Note: the PDK is modified. The flow below ran on ASAP7 with modified .lib files, in which the cells' delays, pin capacitances and power were randomly rescaled. The results are therefore not those of the original ASAP7. The other PDK files (.lef, .gds, wire RC) are unchanged.

--- config.mk ---
export PLATFORM = asap7
export DESIGN_NAME = vga_timing_gen
export DESIGN_NICKNAME = d
export VERILOG_FILES = /design/src/rtl/vga_timing_gen.sv
export SDC_FILE = /design/constraint.sdc
export NUM_CORES = 1
export LEC_CHECK = 0
export BC_NLDM_LIB_FILES = /design/modified/asap7sc7p5t_AO_RVT_FF_nldm_211120.lib /design/modified/asap7sc7p5t_INVBUF_RVT_FF_nldm_220122.lib /design/modified/asap7sc7p5t_OA_RVT_FF_nldm_211120.lib /design/modified/asap7sc7p5t_SIMPLE_RVT_FF_nldm_211120.lib /design/modified/asap7sc7p5t_SEQ_RVT_FF_nldm_220123.lib
export BUFFER_PORTS_ARGS = -buffer_cell BUFx4_ASAP7_75t_R
export CELL_PAD_IN_SITES_DETAIL_PLACEMENT = 1
export CELL_PAD_IN_SITES_GLOBAL_PLACEMENT = 1
export CORE_MARGIN = 2.5
export CORE_UTILIZATION = 47
export CORNER = BC
export DETAILED_ROUTE_END_ITERATION = 10
export GPL_TIMING_DRIVEN = 0
export PLACE_DENSITY_LB_ADDON = 0.1
export SYNTH_ARGS = -nofsm -noshare
export SYNTH_HDL_FRONTEND = slang
export SYNTH_SLANG_ARGS = --single-unit
--- constraint.sdc ---
# times in ps, capacitances in fF
create_clock -name clk -period 390 [get_ports clk]
set_input_delay 58.5 -clock clk [delete_from_list [all_inputs] [get_ports clk]]
set_output_delay 58.5 -clock clk [all_outputs]
set_load 1 [all_outputs]
--- src/rtl/vga_timing_gen.sv ---
// ----------------------------------------------------------------------------
// vga_timing_gen
//
// Purpose
//   Parametrised VGA timing generator and pixel gate. Two free-running counters
//   (h/v) sweep the whole frame including blanking. All DAC-facing outputs are
//   registered one enabled cycle after the counter value they were decoded
//   from. pos_x/pos_y show the live counters so the frame buffer can present
//   pixel_in for that position in the same cycle.
//
// Optional feature
//   VGA_TEST_PATTERN_EN : adds input test_mode. When high, pixel_in is ignored
//   and eight vertical colour bars are generated across the visible width.
//
// Ports
//   clk          in   1        system clock
//   rst          in   1        synchronous active-low reset (wins over en)
//   en           in   1        pixel-clock enable; state advances only when 1
//   test_mode    in   1        colour-bar select (VGA_TEST_PATTERN_EN only)
//   pixel_in     in   PIXEL_W  colour for pos_x/pos_y, valid in the same cycle
//   pos_x        out  CNT_W    horizontal counter (next pixel)
//   pos_y        out  CNT_W    vertical counter (next line)
//   pixel_out    out  PIXEL_W  registered colour, 0 while blanked
//   hsync        out  1        registered horizontal sync, level H_SYNC_POL
//   vsync        out  1        registered vertical sync, level V_SYNC_POL
//   de           out  1        registered data-enable (visible region)
//   line_start   out  1        one-clk pulse: outputs show pixel x=0
//   frame_start  out  1        one-clk pulse: outputs show pixel (0,0)
// ----------------------------------------------------------------------------
module vga_timing_gen #(
    parameter int   H_VISIBLE  = 32'sd640,
    parameter int   H_FRONT    = 32'sd16,
    parameter int   H_SYNC     = 32'sd96,
    parameter int   H_BACK     = 32'sd48,
    parameter int   V_VISIBLE  = 32'sd480,
    parameter int   V_FRONT    = 32'sd10,
    parameter int   V_SYNC     = 32'sd2,
    parameter int   V_BACK     = 32'sd33,
    parameter logic H_SYNC_POL = 1'b0,
    parameter logic V_SYNC_POL = 1'b0,
    parameter int   PIXEL_W    = 32'sd3,
    parameter int   CNT_W      = 32'sd11
) (
    input  logic               clk,
    input  logic               rst,
    input  logic               en,
`ifdef VGA_TEST_PATTERN_EN
    input  logic               test_mode,
`endif
    input  logic [PIXEL_W-1:0] pixel_in,
    output logic [CNT_W-1:0]   pos_x,
    output logic [CNT_W-1:0]   pos_y,
    output logic [PIXEL_W-1:0] pixel_out,
    output logic               hsync,
    output logic               vsync,
    output logic               de,
    output logic               line_start,
    output logic               frame_start
);

    localparam int H_TOTAL  = H_VISIBLE + H_FRONT + H_SYNC + H_BACK;
    localparam int V_TOTAL  = V_VISIBLE + V_FRONT + V_SYNC + V_BACK;
    localparam int HS_START = H_VISIBLE + H_FRONT;
    localparam int HS_END   = HS_START + H_SYNC;
    localparam int VS_START = V_VISIBLE + V_FRONT;
    localparam int VS_END   = VS_START + V_SYNC;

    localparam logic [CNT_W-1:0] CNT_ZERO = {CNT_W{1'b0}};
    localparam logic [CNT_W-1:0] CNT_ONE  = CNT_W'(32'sd1);
    localparam logic [CNT_W-1:0] H_LAST   = CNT_W'(H_TOTAL - 32'sd1);
    localparam logic [CNT_W-1:0] V_LAST   = CNT_W'(V_TOTAL - 32'sd1);

    // Window bounds are compared one bit wider than the counters so that an
    // end bound equal to TOTAL (zero back porch) cannot wrap to zero.
    localparam logic [CNT_W:0] H_VIS_W   = (CNT_W + 32'sd1)'(H_VISIBLE);
    localparam logic [CNT_W:0] V_VIS_W   = (CNT_W + 32'sd1)'(V_VISIBLE);
    localparam logic [CNT_W:0] HS_STRT_W = (CNT_W + 32'sd1)'(HS_START);
    localparam logic [CNT_W:0] HS_END_W  = (CNT_W + 32'sd1)'(HS_END);
    localparam logic [CNT_W:0] VS_STRT_W = (CNT_W + 32'sd1)'(VS_START);
    localparam logic [CNT_W:0] VS_END_W  = (CNT_W + 32'sd1)'(VS_END);

    logic [CNT_W-1:0]   hCnt_r;
    logic [CNT_W-1:0]   vCnt_r;
    logic [PIXEL_W-1:0] pixel_r;
    logic               hsync_r;
    logic               vsync_r;
    logic               de_r;
    logic               lineStart_r;
    logic               frameStart_r;

    logic [CNT_W-1:0]   hCntNext_s;
    logic [CNT_W-1:0]   vCntNext_s;
    logic [CNT_W:0]     hExt_s;
    logic [CNT_W:0]     vExt_s;
    logic               deNext_s;
    logic               hsyncNext_s;
    logic               vsyncNext_s;
    logic [PIXEL_W-1:0] pixelNext_s;

`ifdef VGA_TEST_PATTERN_EN
    localparam int SLICE_W = PIXEL_W / 32'sd3;

    logic [CNT_W+2:0]   barNum_s;
    logic [2:0]         bar_s;
    logic [PIXEL_W-1:0] pattern_s;
`endif

    // Counter successor: h wraps at H_TOTAL-1 and carries into v, v wraps at V_TOTAL-1.
    always_comb begin
        hCntNext_s = hCnt_r;
        vCntNext_s = vCnt_r;
        if (hCnt_r == H_LAST) begin
            hCntNext_s = CNT_ZERO;
            if (vCnt_r == V_LAST) begin
                vCntNext_s = CNT_ZERO;
            end else begin
                vCntNext_s = vCnt_r + CNT_ONE;
            end
        end else begin
            hCntNext_s = hCnt_r + CNT_ONE;
            vCntNext_s = vCnt_r;
        end
    end

    // Region decode of the current counters into next-cycle DE and sync levels.
    always_comb begin
        hExt_s      = {1'b0, hCnt_r};
        vExt_s      = {1'b0, vCnt_r};
        deNext_s    = (hExt_s < H_VIS_W) && (vExt_s < V_VIS_W);
        hsyncNext_s = ~H_SYNC_POL;
        vsyncNext_s = ~V_SYNC_POL;
        if ((hExt_s >= HS_STRT_W) && (hExt_s < HS_END_W)) begin
            hsyncNext_s = H_SYNC_POL;
        end else begin
            hsyncNext_s = ~H_SYNC_POL;
        end
        // v_cnt only changes together with h_cnt wrapping to 0, so vsync
        // edges land on line boundaries without extra logic.
        if ((vExt_s >= VS_STRT_W) && (vExt_s < VS_END_W)) begin
            vsyncNext_s = V_SYNC_POL;
        end else begin
            vsyncNext_s = ~V_SYNC_POL;
        end
    end

    // Pixel source select and blanking gate.
    always_comb begin
        pixelNext_s = {PIXEL_W{1'b0}};
`ifdef VGA_TEST_PATTERN_EN
        // Bar index = h*8/H_VISIBLE; the divisor is a constant.
        barNum_s  = {hCnt_r, 3'b000};
        bar_s     = 3'(barNum_s / (CNT_W + 32'sd3)'(H_VISIBLE));
        pattern_s = {{SLICE_W{bar_s[2]}}, {SLICE_W{bar_s[1]}}, {SLICE_W{bar_s[0]}}};
`endif
        if (deNext_s) begin
`ifdef VGA_TEST_PATTERN_EN
            if (test_mode) begin
                pixelNext_s = pattern_s;
            end else begin
                pixelNext_s = pixel_in;
            end
`else
            pixelNext_s = pixel_in;
`endif
        end else begin
            pixelNext_s = {PIXEL_W{1'b0}};
        end
    end

    // State and output registers; pulses are cleared on every non-enabled cycle.
    always_ff @(posedge clk) begin
        if (!rst) begin
            hCnt_r       <= CNT_ZERO;
            vCnt_r       <= CNT_ZERO;
            pixel_r      <= {PIXEL_W{1'b0}};
            hsync_r      <= ~H_SYNC_POL;
            vsync_r      <= ~V_SYNC_POL;
            de_r         <= 1'b0;
            lineStart_r  <= 1'b0;
            frameStart_r <= 1'b0;
        end else if (en) begin
            hCnt_r       <= hCntNext_s;
            vCnt_r       <= vCntNext_s;
            pixel_r      <= pixelNext_s;
            hsync_r      <= hsyncNext_s;
            vsync_r      <= vsyncNext_s;
            de_r         <= deNext_s;
            lineStart_r  <= (hCnt_r == CNT_ZERO);
            frameStart_r <= (hCnt_r == CNT_ZERO) && (vCnt_r == CNT_ZERO);
        end else begin
            lineStart_r  <= 1'b0;
            frameStart_r <= 1'b0;
        end
    end

    assign pos_x       = hCnt_r;
    assign pos_y       = vCnt_r;
    assign pixel_out   = pixel_r;
    assign hsync       = hsync_r;
    assign vsync       = vsync_r;
    assign de          = de_r;
    assign line_start  = lineStart_r;
    assign frame_start = frameStart_r;

endmodule

--- asap7_excerpts/config.mk ---
# Excerpt of asap7/config.mk
# The design's config.mk overrides what is set with ?=.
export DONT_USE_CELLS          = *x1p*_ASAP7* *xp*_ASAP7*
export DONT_USE_CELLS          += SDF* ICG*
export IO_PLACER_H             ?= M4
export IO_PLACER_V             ?= M5
export PLACE_DENSITY ?= 0.60
export MIN_ROUTING_LAYER       ?= M2
export MIN_CLK_ROUTING_LAYER   ?= M4
export MAX_ROUTING_LAYER       ?= M7
--- asap7_excerpts/tech.lef ---
# Excerpt of asap7/lef/asap7_tech_1x_201209.lef
LAYER M2
  TYPE ROUTING ;
  DIRECTION HORIZONTAL ;
  WIDTH 0.018 ;
  PITCH 0.045 0.036 ;
END M2
LAYER M3
  TYPE ROUTING ;
  DIRECTION VERTICAL ;
  PITCH 0.036 ;
  WIDTH 0.018 ;
END M3
LAYER M4
  TYPE ROUTING ;
  DIRECTION HORIZONTAL ;
  PITCH 0.048 ;
  WIDTH 0.024 ;
END M4
LAYER M5
  TYPE ROUTING ;
  DIRECTION VERTICAL ;
  PITCH 0.048 ;
  WIDTH 0.024 ;
END M5
LAYER M6
  TYPE ROUTING ;
  DIRECTION HORIZONTAL ;
  PITCH 0.064 ;
  WIDTH 0.032 ;
END M6
LAYER M7
  TYPE ROUTING ;
  DIRECTION VERTICAL ;
  PITCH 0.064 ;
  WIDTH 0.032 ;
  TYPE ROUTING ;
  DIRECTION VERTICAL ;
END M7
# Excerpt of asap7/lef/asap7sc7p5t_28_R_1x_220121a.lef
SITE asap7sc7p5t
  CLASS CORE ;
  SIZE 0.054 BY 0.270 ;
END asap7sc7p5t
--- asap7_excerpts/setRC.tcl ---
# Excerpt of asap7/setRC.tcl
# kohm/um and fF/um, for estimates until the routed wires are extracted.
set_layer_rc -layer M2 -resistance 4.62311E-02 -capacitance 1.84542E-01
set_layer_rc -layer M3 -resistance 3.63251E-02 -capacitance 1.53955E-01
set_layer_rc -layer M4 -resistance 2.03083E-02 -capacitance 1.89434E-01
set_layer_rc -layer M5 -resistance 1.93005E-02 -capacitance 1.71593E-01
set_layer_rc -layer M6 -resistance 1.18619E-02 -capacitance 1.76146E-01
set_layer_rc -layer M7 -resistance 1.25311E-02 -capacitance 1.47030E-01
set_wire_rc -signal -resistance 3.23151E-02 -capacitance 1.73323E-01
set_wire_rc -clock -resistance 5.13971E-02 -capacitance 1.44549E-01
--- asap7_excerpts/modified/cells.lib ---
/* modified .lib (not the original values) */
/* Excerpt of the modified library that the flow read. It holds, for a selection of cell families,
   the type with the most instances after synthesis (run 1). It also covers part of the worst setup
   path after layout (run 1). Some of that path's arcs have their delay table, with only the index
   points near the path's slews and loads. Further tables are examples, with their first few index
   points only. Units and nominal conditions, the same in each file, are given once. Other cells,
   attributes and tables are omitted. */
/* /design/modified/asap7sc7p5t_AO_RVT_FF_nldm_211120.lib (modified) */
library (asap7sc7p5t_AO_RVT_FF_nldm_211120) {
  delay_model : table_lookup;
  capacitive_load_unit (1,ff);
  leakage_power_unit : "1pW";
  time_unit : "1ps";
  voltage_unit : "1V";
  nom_voltage : 0.77;
  lu_table_template (delay_template_7x7_x1) {
    variable_1 : input_net_transition;
    variable_2 : total_output_net_capacitance;
  }
  cell (AO21x1_ASAP7_75t_R) {
    area : 0.08748;
    leakage_power () {
      value : 69.7128;
    }
    pin (Y) {
      direction : output;
      function : "(A1 * A2) + (B)";
      max_capacitance : 46.08;
      timing () {
        related_pin : "A1";
        timing_sense : positive_unate;
        timing_type : combinational;
        cell_rise (delay_template_7x7_x1) {
          index_1 ("5, 10");
          index_2 ("0.72, 1.44");
          values ( \
            "9.47523, 11.2232", \
            "10.1499, 11.9007" \
          );
        }
      }
    }
    pin (A1) {
      direction : input;
      capacitance : 0.830811;
    }
    pin (A2) {
      direction : input;
      capacitance : 0.849792;
    }
    pin (B) {
      direction : input;
      capacitance : 0.85018;
    }
  }
}
/* /design/modified/asap7sc7p5t_INVBUF_RVT_FF_nldm_220122.lib (modified) */
library (asap7sc7p5t_INVBUF_RVT_FF_nldm_211120) {
  lu_table_template (delay_template_7x7_x1) {
    variable_1 : input_net_transition;
    variable_2 : total_output_net_capacitance;
  }
  power_lut_template (power_template_7x7_x1) {
    variable_1 : input_transition_time;
    variable_2 : total_output_net_capacitance;
  }
  cell (BUFx2_ASAP7_75t_R) {
    area : 0.0729;
    leakage_power () {
      value : 40.8799;
    }
    pin (Y) {
      direction : output;
      function : "A";
      max_capacitance : 92.16;
      timing () {
        related_pin : "A";
        timing_sense : positive_unate;
        timing_type : combinational;
        cell_rise (delay_template_7x7_x1) {
          index_1 ("10, 20");
          index_2 ("5.76, 11.52");
          values ( \
            "24.5269, 33.682", \
            "27.7222, 36.8761" \
          );
        }
      }
    }
    pin (A) {
      direction : input;
      capacitance : 0.617435;
    }
  }
  cell (BUFx4_ASAP7_75t_R) {
    area : 0.10206;
    pin (Y) {
      direction : output;
      function : "A";
      max_capacitance : 184.32;
      timing () {
        related_pin : "A";
        timing_sense : positive_unate;
        timing_type : combinational;
        cell_fall (delay_template_7x7_x1) {
          index_1 ("10, 20, 40");
          index_2 ("2.88, 5.76");
          values ( \
            "24.1344, 27.2167", \
            "28.2276, 31.2918", \
            "35.5589, 38.6869" \
          );
        }
      }
    }
    pin (A) {
      direction : input;
      capacitance : 0.622704;
    }
  }
  cell (INVx1_ASAP7_75t_R) {
    area : 0.04374;
    leakage_power () {
      value : 15.3296;
    }
    pin (Y) {
      direction : output;
      function : "!A";
      max_capacitance : 46.08;
      timing () {
        related_pin : "A";
        timing_sense : negative_unate;
        timing_type : combinational;
        cell_fall (delay_template_7x7_x1) {
          index_1 ("20, 40");
          index_2 ("1.44, 2.88, 5.76, 11.52");
          values ( \
            "8.63617, 12.2051, 18.0618, 29.2701", \
            "11.0642, 15.8902, 23.1624, 34.7709" \
          );
        }
      }
      internal_power () {
        related_pin : "A";
        rise_power (power_template_7x7_x1) {
          index_1 ("5, 10, 20");
          index_2 ("0.72, 1.44, 2.88");
          values ( \
            "0.138941, 0.143097, 0.146506", \
            "0.133777, 0.136278, 0.138809", \
            "0.135581, 0.136558, 0.137373" \
          );
        }
      }
    }
    pin (A) {
      direction : input;
      capacitance : 0.861482;
    }
  }
}
/* /design/modified/asap7sc7p5t_OA_RVT_FF_nldm_211120.lib (modified) */
library (asap7sc7p5t_OA_RVT_FF_nldm_211120) {
  lu_table_template (delay_template_7x7_x1) {
    variable_1 : input_net_transition;
    variable_2 : total_output_net_capacitance;
  }
  cell (OA31x2_ASAP7_75t_R) {
    area : 0.2187;
    leakage_power () {
      value : 123.377;
    }
    pin (Y) {
      direction : output;
      function : "(A1 * B1) + (A2 * B1) + (A3 * B1)";
      max_capacitance : 92.16;
      timing () {
        related_pin : "A1";
        timing_sense : positive_unate;
        timing_type : combinational;
        cell_rise (delay_template_7x7_x1) {
          index_1 ("5, 10");
          index_2 ("1.44, 2.88, 5.76");
          values ( \
            "23.3667, 26.4645, 31.6483", \
            "24.8368, 27.9457, 33.1207" \
          );
        }
      }
    }
    pin (A1) {
      direction : input;
      capacitance : 1.06478;
    }
    pin (A2) {
      direction : input;
      capacitance : 1.06947;
    }
    pin (A3) {
      direction : input;
      capacitance : 1.26297;
    }
    pin (B1) {
      direction : input;
      capacitance : 0.606219;
    }
  }
}
/* /design/modified/asap7sc7p5t_SIMPLE_RVT_FF_nldm_211120.lib (modified) */
library (asap7sc7p5t_SIMPLE_RVT_FF_nldm_250407) {
  lu_table_template (delay_template_7x7) {
    variable_1 : input_net_transition;
    variable_2 : total_output_net_capacitance;
  }
  power_lut_template (power_template_7x7) {
    variable_1 : input_transition_time;
    variable_2 : total_output_net_capacitance;
  }
  cell (AND2x2_ASAP7_75t_R) {
    area : 0.08748;
    cell_leakage_power : 63.9726;
    leakage_power () {
      value : 63.9726;
    }
    pin (Y) {
      direction : output;
      function : "(A * B)";
      max_capacitance : 92.16;
      timing () {
        related_pin : "A";
        timing_sense : positive_unate;
        timing_type : combinational;
        cell_rise (delay_template_7x7) {
          index_1 ("5, 10");
          index_2 ("1.44, 2.88, 5.76");
          values ( \
            "15.9792, 18.7153, 23.4351", \
            "17.0457, 19.7792, 24.4928" \
          );
        }
      }
      internal_power () {
        related_pin : "B";
        rise_power (power_template_7x7) {
          index_1 ("5, 10");
          index_2 ("1.44, 2.88, 5.76");
          values ( \
            "0.791139, 0.817558, 0.842987", \
            "0.779177, 0.802269, 0.830271" \
          );
        }
      }
    }
    pin (A) {
      direction : input;
      capacitance : 0.72953;
    }
    pin (B) {
      direction : input;
      capacitance : 0.744344;
    }
  }
  cell (NAND2x1_ASAP7_75t_R) {
    area : 0.08748;
    cell_leakage_power : 41.623;
    leakage_power () {
      value : 41.623;
    }
    pin (Y) {
      direction : output;
      function : "(!A) + (!B)";
      max_capacitance : 46.08;
      timing () {
        related_pin : "A";
        timing_sense : negative_unate;
        timing_type : combinational;
        cell_rise (delay_template_7x7) {
          index_1 ("5, 10, 20");
          index_2 ("0.72, 1.44, 2.88");
          values ( \
            "7.36719, 9.26934, 12.9668", \
            "8.92428, 10.8378, 14.5605", \
            "11.6796, 13.9564, 17.8258" \
          );
        }
      }
    }
    pin (A) {
      direction : input;
      capacitance : 1.3703;
    }
    pin (B) {
      direction : input;
      capacitance : 1.3723;
    }
  }
  cell (NOR2x1_ASAP7_75t_R) {
    area : 0.08748;
    cell_leakage_power : 34.4047;
    leakage_power () {
      value : 34.4047;
    }
    pin (Y) {
      direction : output;
      function : "(!A * !B)";
      max_capacitance : 46.08;
      timing () {
        related_pin : "A";
        timing_sense : negative_unate;
        timing_type : combinational;
        cell_rise (delay_template_7x7) {
          index_1 ("5, 10, 20");
          index_2 ("0.72, 1.44");
          values ( \
            "7.07036, 9.03887", \
            "8.34035, 10.3717", \
            "9.97651, 12.3984" \
          );
        }
      }
    }
    pin (A) {
      direction : input;
      capacitance : 1.41627;
    }
    pin (B) {
      direction : input;
      capacitance : 1.43545;
    }
  }
  cell (OR4x1_ASAP7_75t_R) {
    area : 0.10206;
    cell_leakage_power : 62.8269;
    leakage_power () {
      value : 62.8269;
    }
    pin (Y) {
      direction : output;
      function : "(A) + (B) + (C) + (D)";
      max_capacitance : 46.08;
      timing () {
        related_pin : "A";
        timing_sense : positive_unate;
        timing_type : combinational;
        cell_rise (delay_template_7x7) {
          index_1 ("5, 10");
          index_2 ("0.72, 1.44");
          values ( \
            "6.64561, 8.01775", \
            "7.59515, 8.96894" \
          );
        }
      }
    }
    pin (A) {
      direction : input;
      capacitance : 0.624084;
    }
    pin (B) {
      direction : input;
      capacitance : 0.582963;
    }
    pin (C) {
      direction : input;
      capacitance : 0.581717;
    }
    pin (D) {
      direction : input;
      capacitance : 0.598921;
    }
  }
  cell (XNOR2x2_ASAP7_75t_R) {
    area : 0.16038;
    cell_leakage_power : 126.579;
    leakage_power () {
      value : 126.579;
    }
    pin (Y) {
      direction : output;
      function : "(A * B) + (!A * !B)";
      max_capacitance : 92.16;
      timing () {
        related_pin : "A";
        timing_sense : non_unate;
        timing_type : combinational;
        cell_rise (delay_template_7x7) {
          index_1 ("5, 10, 20");
          index_2 ("1.44, 2.88, 5.76");
          values ( \
            "22.3941, 24.8429, 29.2394", \
            "23.642, 26.0966, 30.4886", \
            "25.8259, 28.2774, 32.6808" \
          );
        }
      }
    }
    pin (A) {
      direction : input;
      capacitance : 1.07142;
    }
    pin (B) {
      direction : input;
      capacitance : 1.0042;
    }
  }
}
/* /design/modified/asap7sc7p5t_SEQ_RVT_FF_nldm_220123.lib (modified) */
library (asap7sc7p5t_SEQ_RVT_FF_nldm_220123) {
  lu_table_template (delay_template_7x7) {
    variable_1 : input_net_transition;
    variable_2 : total_output_net_capacitance;
  }
  power_lut_template (passive_power_template_7x1) {
    variable_1 : input_transition_time;
  }
  cell (DFFHQNx1_ASAP7_75t_R) {
    area : 0.2916;
    leakage_power () {
      value : 105.489;
    }
    pin (QN) {
      direction : output;
      function : "IQN";
      max_capacitance : 46.08;
      timing () {
        related_pin : "CLK";
        timing_sense : non_unate;
        timing_type : rising_edge;
        cell_rise (delay_template_7x7) {
          index_1 ("20, 40");
          index_2 ("0.72, 1.44, 2.88");
          values ( \
            "32.9658, 35.8657, 40.6035", \
            "36.1898, 39.0951, 43.8312" \
          );
        }
      }
    }
    pin (CLK) {
      direction : input;
      capacitance : 0.636852;
      internal_power () {
        when : "(!D * !QN)";
        fall_power (passive_power_template_7x1) {
          index_1 ("5, 10, 20");
          values ( \
            "0.70074, 0.695084, 0.69005" \
          );
        }
      }
    }
    pin (D) {
      direction : input;
      capacitance : 0.758047;
    }
    ff (IQN,IQNN) {
      clocked_on : "CLK";
      next_state : "!D";
    }
  }
}
The following results are with the modified .lib, not the original.
=== Word level (Yosys, flattened, before mapping) ===
Cells that the tools add are included.

* Reductions and logical operators: 8
* Add/sub/neg operators: 2
* Eq/ne operators: 2
* Mux-type cells: 5
* Magnitude comparators: 6

{| class="wikitable"
|+ Operator list
! kind !! number
|-
| adder 11 x 1 -> 11 bit (second input constant) || 2
|-
| equality test 11 x 10 -> 1 bit (second input constant) || 2
|-
| zero test 11 bit || 2
|-
| < comparator 11 x 10 -> 1 bit (second input constant) || 2
|-
| < comparator 11 x 9 -> 1 bit (second input constant) || 2
|-
| 2-to-1 mux 11 bit || 2
|-
| greater-or-equal comparator 11 x 10 -> 1 bit (second input constant) || 1
|-
| greater-or-equal comparator 11 x 9 -> 1 bit (second input constant) || 1
|-
| logical AND 1 bit || 4
|-
| AND reduction 2 bit || 2
|-
| 2-to-1 mux 3 bit || 1
|-
| 2-to-1 mux 1 bit || 2
|}

* Register bits after elaboration: 30
* Input port bits: 6
* Output and inout bits: 30

=== Longest topological paths before layout ===
Gate-level depths: netlist (run 1).

* Depth in word-level cells: 3
* Gate-level depth with buffers: 6

=== Worst setup path before layout (run 1) ===
OpenSTA, ideal clock, no wires.

* Path type: input to register
* Start: in en
* End: reg vCnt_r[7], in the netlist pos_y[7]
* Setup slack: 172.3 ps
* Buffers on the path: 2
* Stages: 6
* Arrival time: 204.5 ps
* Cells stage by stage: BUFx6f > AND4x2 > AND4x2 > BUFx6f > AND4x1 > OA21x2

* Word-level cells in the longest chain between the ends: 1

{| class="wikitable"
|+ Ends and longest elaborated chain
! what !! RTL line !! source
|-
| start: declaration || 46 || <nowiki>input logic en,</nowiki>
|-
| AND reduction 2 bit (no line) || - ||
|-
| end signal: assignment || 183 || <nowiki>vCnt_r <= vCntNext_s;</nowiki>
|-
| end: declaration || 83 || <nowiki>logic [CNT_W-1:0] vCnt_r;</nowiki>
|}

No other way between the ends.
A chain may end at the register's enable or synchronous reset.

=== Final worst setup path (run 1) ===
* Start: reg vCnt_r[2], in the netlist pos_y[2]
* End: out pos_y[2]

{| class="wikitable"
|+ RTL lines
! what !! RTL line !! source
|-
| end: declaration || 52 || <nowiki>output logic [CNT_W-1:0] pos_y,</nowiki>
|}

No word-level cell between the ends.

=== Use of the excerpt's cells after synthesis (run 1) ===
{| class="wikitable"
|+ Cells by type
! cell !! number !! area (µm²)
|-
| INVx1 || 33 || 1.443
|-
| DFFHQNx1 || 30 || 8.748
|-
| AND2x2 || 15 || 1.312
|-
| BUFx2 || 11 || 0.802
|-
| OR4x1 || 10 || 1.021
|-
| AO21x1 || 9 || 0.787
|-
| NOR2x1 || 8 || 0.700
|-
| NAND2x1 || 7 || 0.612
|-
| XNOR2x2 || 4 || 0.642
|-
| OA31x2 || 3 || 0.656
|-
| other types (20) || 86 || 10.206
|-
| total || 216 || 26.929
|}

=== Cell delays on the worst setup path of the routed design (run 1) ===
With extracted wires. A load is pins plus wire; the timer also models wire resistance, so a delay can differ from the table's value at that load.

* Path type: register to output
* Launch clock arrival: 47.1 ps

{| class="wikitable"
|+ Arc by arc
! cell !! pins !! edge in and out !! wire delay to the input (ps) !! slew at the input (ps) !! fanout !! load capacitance (fF) !! arc delay (ps) !! arrival at the output (ps)
|-
| DFFHQNx1 || CLK -> QN || rise -> rise || 0.0 || 30.6 || 1 || 0.74 || 34.7 || 81.9
|-
| BUFx2 || A -> Y || rise -> rise || 0.1 || 10.8 || 10 || 9.00 || 29.1 || 111.1
|-
| INVx1 || A -> Y || rise -> fall || 0.6 || 36.9 || 3 || 3.24 || 16.1 || 127.8
|-
| BUFx4 || A -> Y || fall -> fall || 0.2 || 20.9 || 1 || 1.30 || 26.9 || 154.8
|}

* Arrival time: 155.0 ps
* Data required time: 331.5 ps
* Setup slack: 176.5 ps

The following results are with the modified .lib, not the original.
==> results of run 1 <==
## cells in the final DEF (no fill, tap or decap), drive strengths merged
| master | synthesis | layout |
|---|---|---|
| NAND2 | 7 | 7 |
| AND2 | 15 | 15 |
| NOR3 | 1 | 1 |
| OR2 | 8 | 8 |
| AO31 | 6 | 6 |
| XNOR2 | 4 | 4 |
| OR5 | 9 | 9 |
| AND3 | 9 | 9 |
| AND4 | 14 | 14 |
| INV | 34 | 35 |
| DFFHQN | 30 | 30 |
| OA31 | 3 | 3 |
| NOR2 | 8 | 8 |
| AOI21 | 4 | 4 |
| AND5 | 7 | 7 |
| OA21 | 3 | 3 |
| OA211 | 1 | 1 |
| OAI21 | 3 | 3 |
| OR4 | 10 | 10 |
| OR3 | 6 | 6 |
| BUF | 22 | 62 |
| AO22 | 3 | 3 |
| AO21 | 9 | 9 |
## logic make-up (layout without fill, tap and decap cells)
logic type | count (synthesis) | in the layout | synth area share
buffers and inverters | 56 | 97 | 0.138
XOR/XNOR | 4 | 4 | 0.0238
AND/OR/NAND/NOR | 94 | 94 | 0.348
AO/OA/AOI/OAI | 32 | 32 | 0.166
flip-flops | 30 | 30 | 0.325
## worst max-delay path: stages, from the launching register on
cell and delay [ps]:
DFFHQNx1 35, BUFx2 29, INVx1 16, BUFx4 27
## worst paths after layout
check / startpoint / to / slack, ps / cells after the start
worst min-delay path: rst / hsync / 37 / 3
worst min register to register: hsync / hsync / 43 / 2
worst max register to register: pos_x[7] / pos_y[8] / 181 / 6
worst max-delay path: pos_y[2] / pos_y[2] / 176 / 3
## flip-flops by register name (all words and copies together) (netlist names)
signal / count
line_start: 1
frame_start: 1
pos_y: 11
pos_x: 11
vsync: 1
hsync: 1
pixel_out: 3
de: 1
## layer usage
layer | wire, um | GRT usage
M2 | 259 | 0.104
M3 | 305 | 0.0967
M4 | 71 | 0.0287
M7 | 0 | 0
M6 | 0 | 0
M5 | 18 | 0.0130
## power by group
part	switching [mW]	total [mW]	internal, mW
logic	0.0123	0.0255	0.0132
registers	0.000838	0.114	0.113
clock network	0.0481	0.0760	0.0279
## area by class of cell
type | count | area share
multi-input combinational | 130 | 0.445
sequential | 30 | 0.269
timing repair buffer | 33 | 0.104
buffer | 22 | 0.0677
tap | 54 | 0.0484
inverter | 34 | 0.0462
clock buffer | 7 | 0.0179
clock inverter | 1 | 0.00179
==> metrics.csv, run 1 <==
metric,value,unit
synth-seq-cells,30,
cts_root_buf,BUFx2,
ctsResizeCount,0,
yosysMostFrequentCell,INVx1,
holdBufCountCts,0,
nets,262,
ys_top_cells_by_area,"DFFHQNx1 32%, INVx1 5.4%, AO31x2 5.2%",
placed_area,31.9,um^2
die_area,158,um^2
fin_ws,176,ps
finalPower,216,uW
drc,0,
synth-warning-count,1,
wl,654,um
seqCellArea,8.75,um^2
crit_type,reg2out,
grt_overflow_total,0,
cp.arrival,155,ps
hp-class,in2reg,
fin_tns_setup,0,ps
rsz0062_at_grt,false,
rows,27,
cts_setup_buffers,0,
end_kind,output pin,
initial_core_util,0.492,
worstPathRequired,332,ps
holdWs,36.7,ps
fillerInstances,423,
drt_iter0_drc,54,
layout_min_cycle_time,214,ps
start_kind,flop,
hpwl,511,um
avgSynthCellArea,0.125,um^2
finalCritPeriodShare,0.547,
synth-main-ff-cell,DFFHQNx1,
portBuffers,33,
first_pass_iters,4,
clk_latency,47,ps
gp_congestion,0.517,
tightest_slew,65.6,ps
drive_gt1_frac,0.420,
cts_buffers,5,
async_flop_share,0,
slew_violations,0,
ios,36,
power.leakage,14.7,nW
vdd_ir_drop_max,1.80,mV
grt_pass1_vias,1989,
yosys.area.top_type,DFFHQNx1,
hold_viol_final,0,
vias_per_cell,6.67,
multi_input_area,14.5,um^2
finish.utilization,0.594,
syn_to_final_growth,20.7,%
clock.fmax,4680,MHz
relSlewSlack,0.795,
die-width,12.6,um
cts.clk_slew.worst_paths,31,ps
cts_tree,done,
synth_nets,222,
clock_path_buffers,2,
grt_max_degree,11,
grtUsageTotal,0.0501,
yosys-top-cells-count,"33 x INVx1, 30 x DFFHQNx1, 15 x AND2x2, 11 x AND4x1, 11 x BUFx2",
drtAntennaViolNets,0,
p_per_area,6630,mW/mm^2
worstPathMaxFanout,10,
final_cell_area,32.5,um^2
vias,2075,
status,"complete, no violations",
synth-seq-area-share,0.325,
cap_violations,0,
placed_cells,303,
skew,4.11,ps
finalSetupViolCount,0,
design.core.area,54.7,um^2
insertedDiodeCount,0,
ys_types,30,
cts.sinks,30,
drt-wirelength-per-cell,2.10,um
pre_cts_slack,161,ps
grt_pass1_wl,1030,um
syn_area,26.9,um^2
die_y,12.6,um
htree_levels,2,
fin_cells,311,
synth_top_area_share,0.325,
syn_inst,216,
No activity file was read; power rests on OpenSTA's default activity.
==> run 2: changes to the inputs <==
- CORE_UTILIZATION: 47 -> 40
- clock period: 390 -> 190 ps (I/O delays scaled with it)
The following results are with the modified .lib, not the original.
==> run 2 against run 1 <==
  * Worst setup slack worse by 170 ps
  * Via count grew 0.34%
  * Sequential power is 110% higher
  * Largest power group unchanged
  * Largest cell class unchanged
  * Core utilization decreased by 7.6 points
  * First-iteration DRC count is 76% higher
  * Combinational power up 110%
  * Clock-buffer cell count fell by 2
  * Highest routed layer unchanged
  * Critical endpoint is now pos_y[7]
  * Critical path type is now reg2reg
  * Hold slack got worse by 31 ps
==> metrics.csv, run 2 (synthesis results as in run 1) <==
metric,value,unit
finish.utilization,0.518,
hp-class,in2reg,
holdBufCountCts,0,
clock_path_buffers,2,
finalPower,433,uW
skew,3.99,ps
drc,0,
rsz0062_at_grt,false,
htree_levels,2,
die_y,13.2,um
route.m4.wl,68,um
hpwl,517,um
grt_pass1_wl,1080,um
power.leakage,14.9,nW
finalSetupViolCount,0,
status,"complete, no violations",
p_per_area,13100,mW/mm^2
grt_overflow_total,0,
insertedDiodeCount,0,
portBuffers,33,
worstPathRequired,230,ps
cts_buffers,5,
drive_gt1_frac,0.445,
clk_latency,48,ps
initial_core_util,0.422,
slew_violations,0,
tightest_slew,61.9,ps
reg2reg_slack,4,ps
drt-wirelength-per-cell,2.14,um
die-width,13.2,um
cts.sinks,30,
grtUsageTotal,0.0473,
cts_tree,done,
gp_congestion,0.542,
layout_min_cycle_time,186,ps
nets,268,
grt_max_degree,11,
grt_pass1_vias,2038,
cp_common_cell,AND4x2,
first_pass_iters,3,
cts_root_buf,BUFx2,
relSlewSlack,0.807,
hold_viol_final,0,
wl,688,um
wl_m2,272,um
vias,2082,
start_kind,flop,
worstPathMaxFanout,7,
final_common_cell,BUFx4,
clock.fmax,5390,MHz
topRoutingLayerUsed,M5,
rows,29,
cpMaxStageDelayCell,DFFHQNx2,
end_kind,flop,
final_cell_mix,"33 x BUFx4, 32 x INVx1, 29 x DFFHQNx1",
cpPeakStageDelay,44,ps
drt_iter0_drc,95,
cp.buffers_inverters,1,
finalCritPeriodShare,0.977,
design.core.area,63.8,um^2
crit_chain,"AND4x2, AND4x2, BUFx6f, AND4x1, OA21x2",
die_area,174,um^2
crit_type,reg2reg,
ios,36,
drtAntennaViolNets,0,
cp.arrival,226,ps
cap_violations,0,
cp_top_family,simple AND/OR/NAND/NOR gates,
wl_m3,327,um
vdd_ir_drop_max,3.19,mV
vias_per_cell,6.49,
syn_to_final_growth,22.7,%
cts.clk_slew.worst_paths,31,ps
-- run 2: cell types whose count changed in the layout (fill, tap and decap cells not counted) --
cell      delta
BUFx4        -1
INVx1        -1
BUFx4f       -1
NOR2x1       -1
INVx3        +1
DFFHQNx2     +1
INVx2        +2
DFFHQNx1     -1
BUFx2        -1
NOR2x2       +1
BUFx6f       -2
BUFx3        +9
-- run 2: area by class of cell --
type                            count  area (um^2)
Tap cell                           58         1.69
Inverter                           34         1.52
Buffer                             19         1.84
Timing Repair Buffer               42         4.16
Clock buffer                        5        0.365
Sequential cell                    30         8.76
Fill cell                         480         30.8
Clock inverter                      3        0.190
Multi-Input combinational cell    130         14.5
-- run 2: power by group --
group | leakage [nW] | switching [mW] | total (mW) | internal (mW)
Sequential | 3.42 | 0.00163 | 0.234 | 0.232
Combinational | 11.3 | 0.0267 | 0.0544 | 0.0277
Clock | 0.156 | 0.106 | 0.145 | 0.0388
-- run 2: path summary, 6_finish.rpt --
| kind | startpoint | depth (start not counted) | endpoint |
|---|---|---|---|
| hold reg to reg | hsync | 2 | hsync |
| setup reg to reg | pos_x[10] | 5 | pos_y[7] |
| hold / removal | rst | 3 | hsync |
| setup / recovery | pos_x[10] | 5 | pos_y[7] |
-- run 2: worst reg2reg max path: cells and delay by family, from the launching register on --
family / cells / stage delay, ps
AOI/OAI and AO/OA: 1 / 18
buffers and inverters: 1 / 21
and+or+nand+nor: 3 / 95
DFF: 1 / 44
-- run 2: routing by layer --
| layer | vias to the layer above | track usage |
|---|---|---|
| M1 | 840 | - |
| M2 | 1110 | 0.0979 |
| M3 | 108 | 0.0946 |
| M4 | 24 | 0.0249 |
| M5 | 0 | 0.0116 |
| M6 | 0 | 0 |
| M7 | - | 0 |
-- run 2: metrics by stage --
step	cells	setup WS, ps	hold WS (ps)	instance area, um^2	TNS [ps]
4_1_cts	321	-1.77	4.13	33.1	-3.49
6_report	321	4.37	5.51	33.1	0
3_3_place_gp	307	-14.8	42.0	32.0	-45.5
3_5_place_dp	307	-15.2	42.1	32.0	-45.4
2_1_floorplan	216	-5.57	40.7	26.9	-11.1
5_1_grt	321	1.01	4.22	33.1	0
-- run 2: what timing repair did --
| item | in CTS | in global routing |
|---|---|---|
| setup buffers | 6 | 3 |
| cloned | 0 | 0 |
| pin swaps | 2 | 3 |
| setup endpoints to repair | 5 | 10 |
| resized for setup | 1 | 2 |
==> run 3: changes to the inputs <==
- CELL_PAD_IN_SITES_GLOBAL_PLACEMENT: 1 -> 2
- CORE_UTILIZATION: 40 -> 32
The following results are with the modified .lib, not the original.
==> run 3 against run 2 <==
  * Clock power increased by 9%
  * Power rose by 3.1%
  * Final cell count is 2.8% higher
  * Die area rose by 15%
  * Largest cell class unchanged
  * Maximum frequency rose by 1.4%
  * Register-to-register slack better by 3 ps
  * Highest routed layer unchanged
  * Critical path depth unchanged
  * Global-route usage fell by 0.41 points
  * Combinational power hardly changed
  * Clock skew is 0.47 ps higher
==> metrics.csv, run 3 (synthesis results as in run 1) <==
metric,value,unit
crit_type,reg2reg,
htree_levels,2,
power.leakage,15.0,nW
drtAntennaViolNets,0,
holdBufCountCts,0,
insertedDiodeCount,0,
min_to,hsync,
worstPathRequired,231,ps
grt_pass1_vias,2091,
drc,0,
rr_worst_depth,5,
grt.busiest_layer,M2,
finalSetupViolCount,0,
initial_core_util,0.331,
pre_cts_slack,-14.6,ps
slew_violations,0,
hold_viol_final,0,
syn_to_final_growth,24.4,%
hp-class,in2reg,
worst_r2r_startpoint,pos_x[10],
cts_root_buf,BUFx2,
fin_ws,7.00,ps
worstPathMaxFanout,8,
tightest_slew,63.8,ps
wl,693,um
final_cell_mix,"33 x INVx1, 33 x BUFx4, 29 x DFFHQNx1",
final_cell_area,33.5,um^2
cp.arrival,224,ps
fin_cells,330,
vias_per_cell,6.10,
cts_buffers,5,
relSlewSlack,0.800,
cts_tree,done,
holdPathStages,3,
first_pass_iters,2,
grt_max_degree,11,
die-width,14.2,um
nets,269,
status,"complete, no violations",
reg2reg_to,pos_y[7],
vdd_ir_drop_max,3.75,mV
rows,33,
gp_congestion,0.532,
grt_pass1_wl,1080,um
drive_gt1_frac,0.443,
start_kind,flop,
reg2reg_slack,7,ps
grt_overflow_total,0,
drt_iter0_drc,37,
finalCritPeriodShare,0.963,
rsz0062_at_grt,false,
drt-wirelength-per-cell,2.10,um
hpwl,530,um
clk_latency,48,ps
placed_cells,315,
clock.fmax,5460,MHz
m2_usage,0.0882,
placed_area,32.2,um^2
end_kind,flop,
die_y,14.2,um
vias,2013,
gr-usage-m3,0.0875,
skew,4.46,ps
die_area,201,um^2
grtUsageTotal,0.0432,
p_per_area,13300,mW/mm^2
cts.clk_slew.worst_paths,33,ps
min_from,rst,
design.core.area,81.3,um^2
portBuffers,33,
cap_violations,0,
clock_path_buffers,2,
fin_tns_setup,0,ps
cts.sinks,30,
use_m4,0.0210,
ios,36,
layout_min_cycle_time,183,ps
-- run 3: changes by cell type in the layout (fill, tap and decap cells not counted) --
cell    previous run  this run
INVx2              4         1
INVx1             32        33
BUFx4f             3         4
BUFx6f             4         5
INVx3              1         2
-- run 3: routing by layer --
| layer | up-vias | routed length (um) |
|---|---|---|
| M5 | 0 | 25 |
| M2 | 1089 | 286 |
| M1 | 842 | - |
| M7 | - | 0 |
| M4 | 26 | 46 |
| M3 | 56 | 334 |
| M6 | 0 | 0 |
-- run 3: power breakdown --
part,switching (mW),internal (mW)
Sequential,0.00167,0.232
Combinational,0.0264,0.0277
Clock,0.108,0.0499
Total,0.136,0.310
-- run 3: repair_timing --
| action | CTS | global route |
|---|---|---|
| pin swaps | 2 | 3 |
| resized for setup | 1 | 1 |
| setup buffers | 7 | 3 |
| endpoints found under the setup margin | 5 | 10 |
| cloned | 0 | 0 |
-- run 3: area by class of cell --
cell class / instances / area, um^2
clock buffer: 6 / 0.481
inverter: 34 / 1.50
sequential: 30 / 8.76
clock inverter: 2 / 0.146
timing repair buffer: 43 / 4.30
tap: 66 / 1.92
buffer: 19 / 1.84
multi-input combinational: 130 / 14.5
fill: 538 / 47.8
-- run 3: worst max path at each step --
stage          slack, ps  endpoint  cells after the start      start
2_1_floorplan         -6  pos_y[7]                      6   pos_x[6]
3_3_place_gp         -14  pos_y[8]                      6   pos_x[6]
3_5_place_dp         -15  pos_y[8]                      6   pos_x[6]
4_1_cts               -2  pos_y[8]                      6   pos_x[7]
5_1_grt             0.04  pos_y[2]                      2   pos_y[2]
6_report               7  pos_y[7]                      5  pos_x[10]
-- run 3: per-stage QoR --
step | utilization | total power [mW] | hold WS [ps]
detailed placement | 0.396 | 0.297 | 42.6
CTS | 0.412 | 0.451 | 4.53
global placement | 0.396 | 0.297 | 43.3
global route | 0.412 | 0.461 | 4.08
finish | 0.412 | 0.446 | 6.20
floorplan | - | 0.282 | 40.7
-- run 3: critical path, cell delays in order, from the launching register on --
cell	delay (ps)
DFFHQNx2	44
AND4x2	34
AND4x2	32
BUFx6f	21
AND4x1	25
OA21x2	18
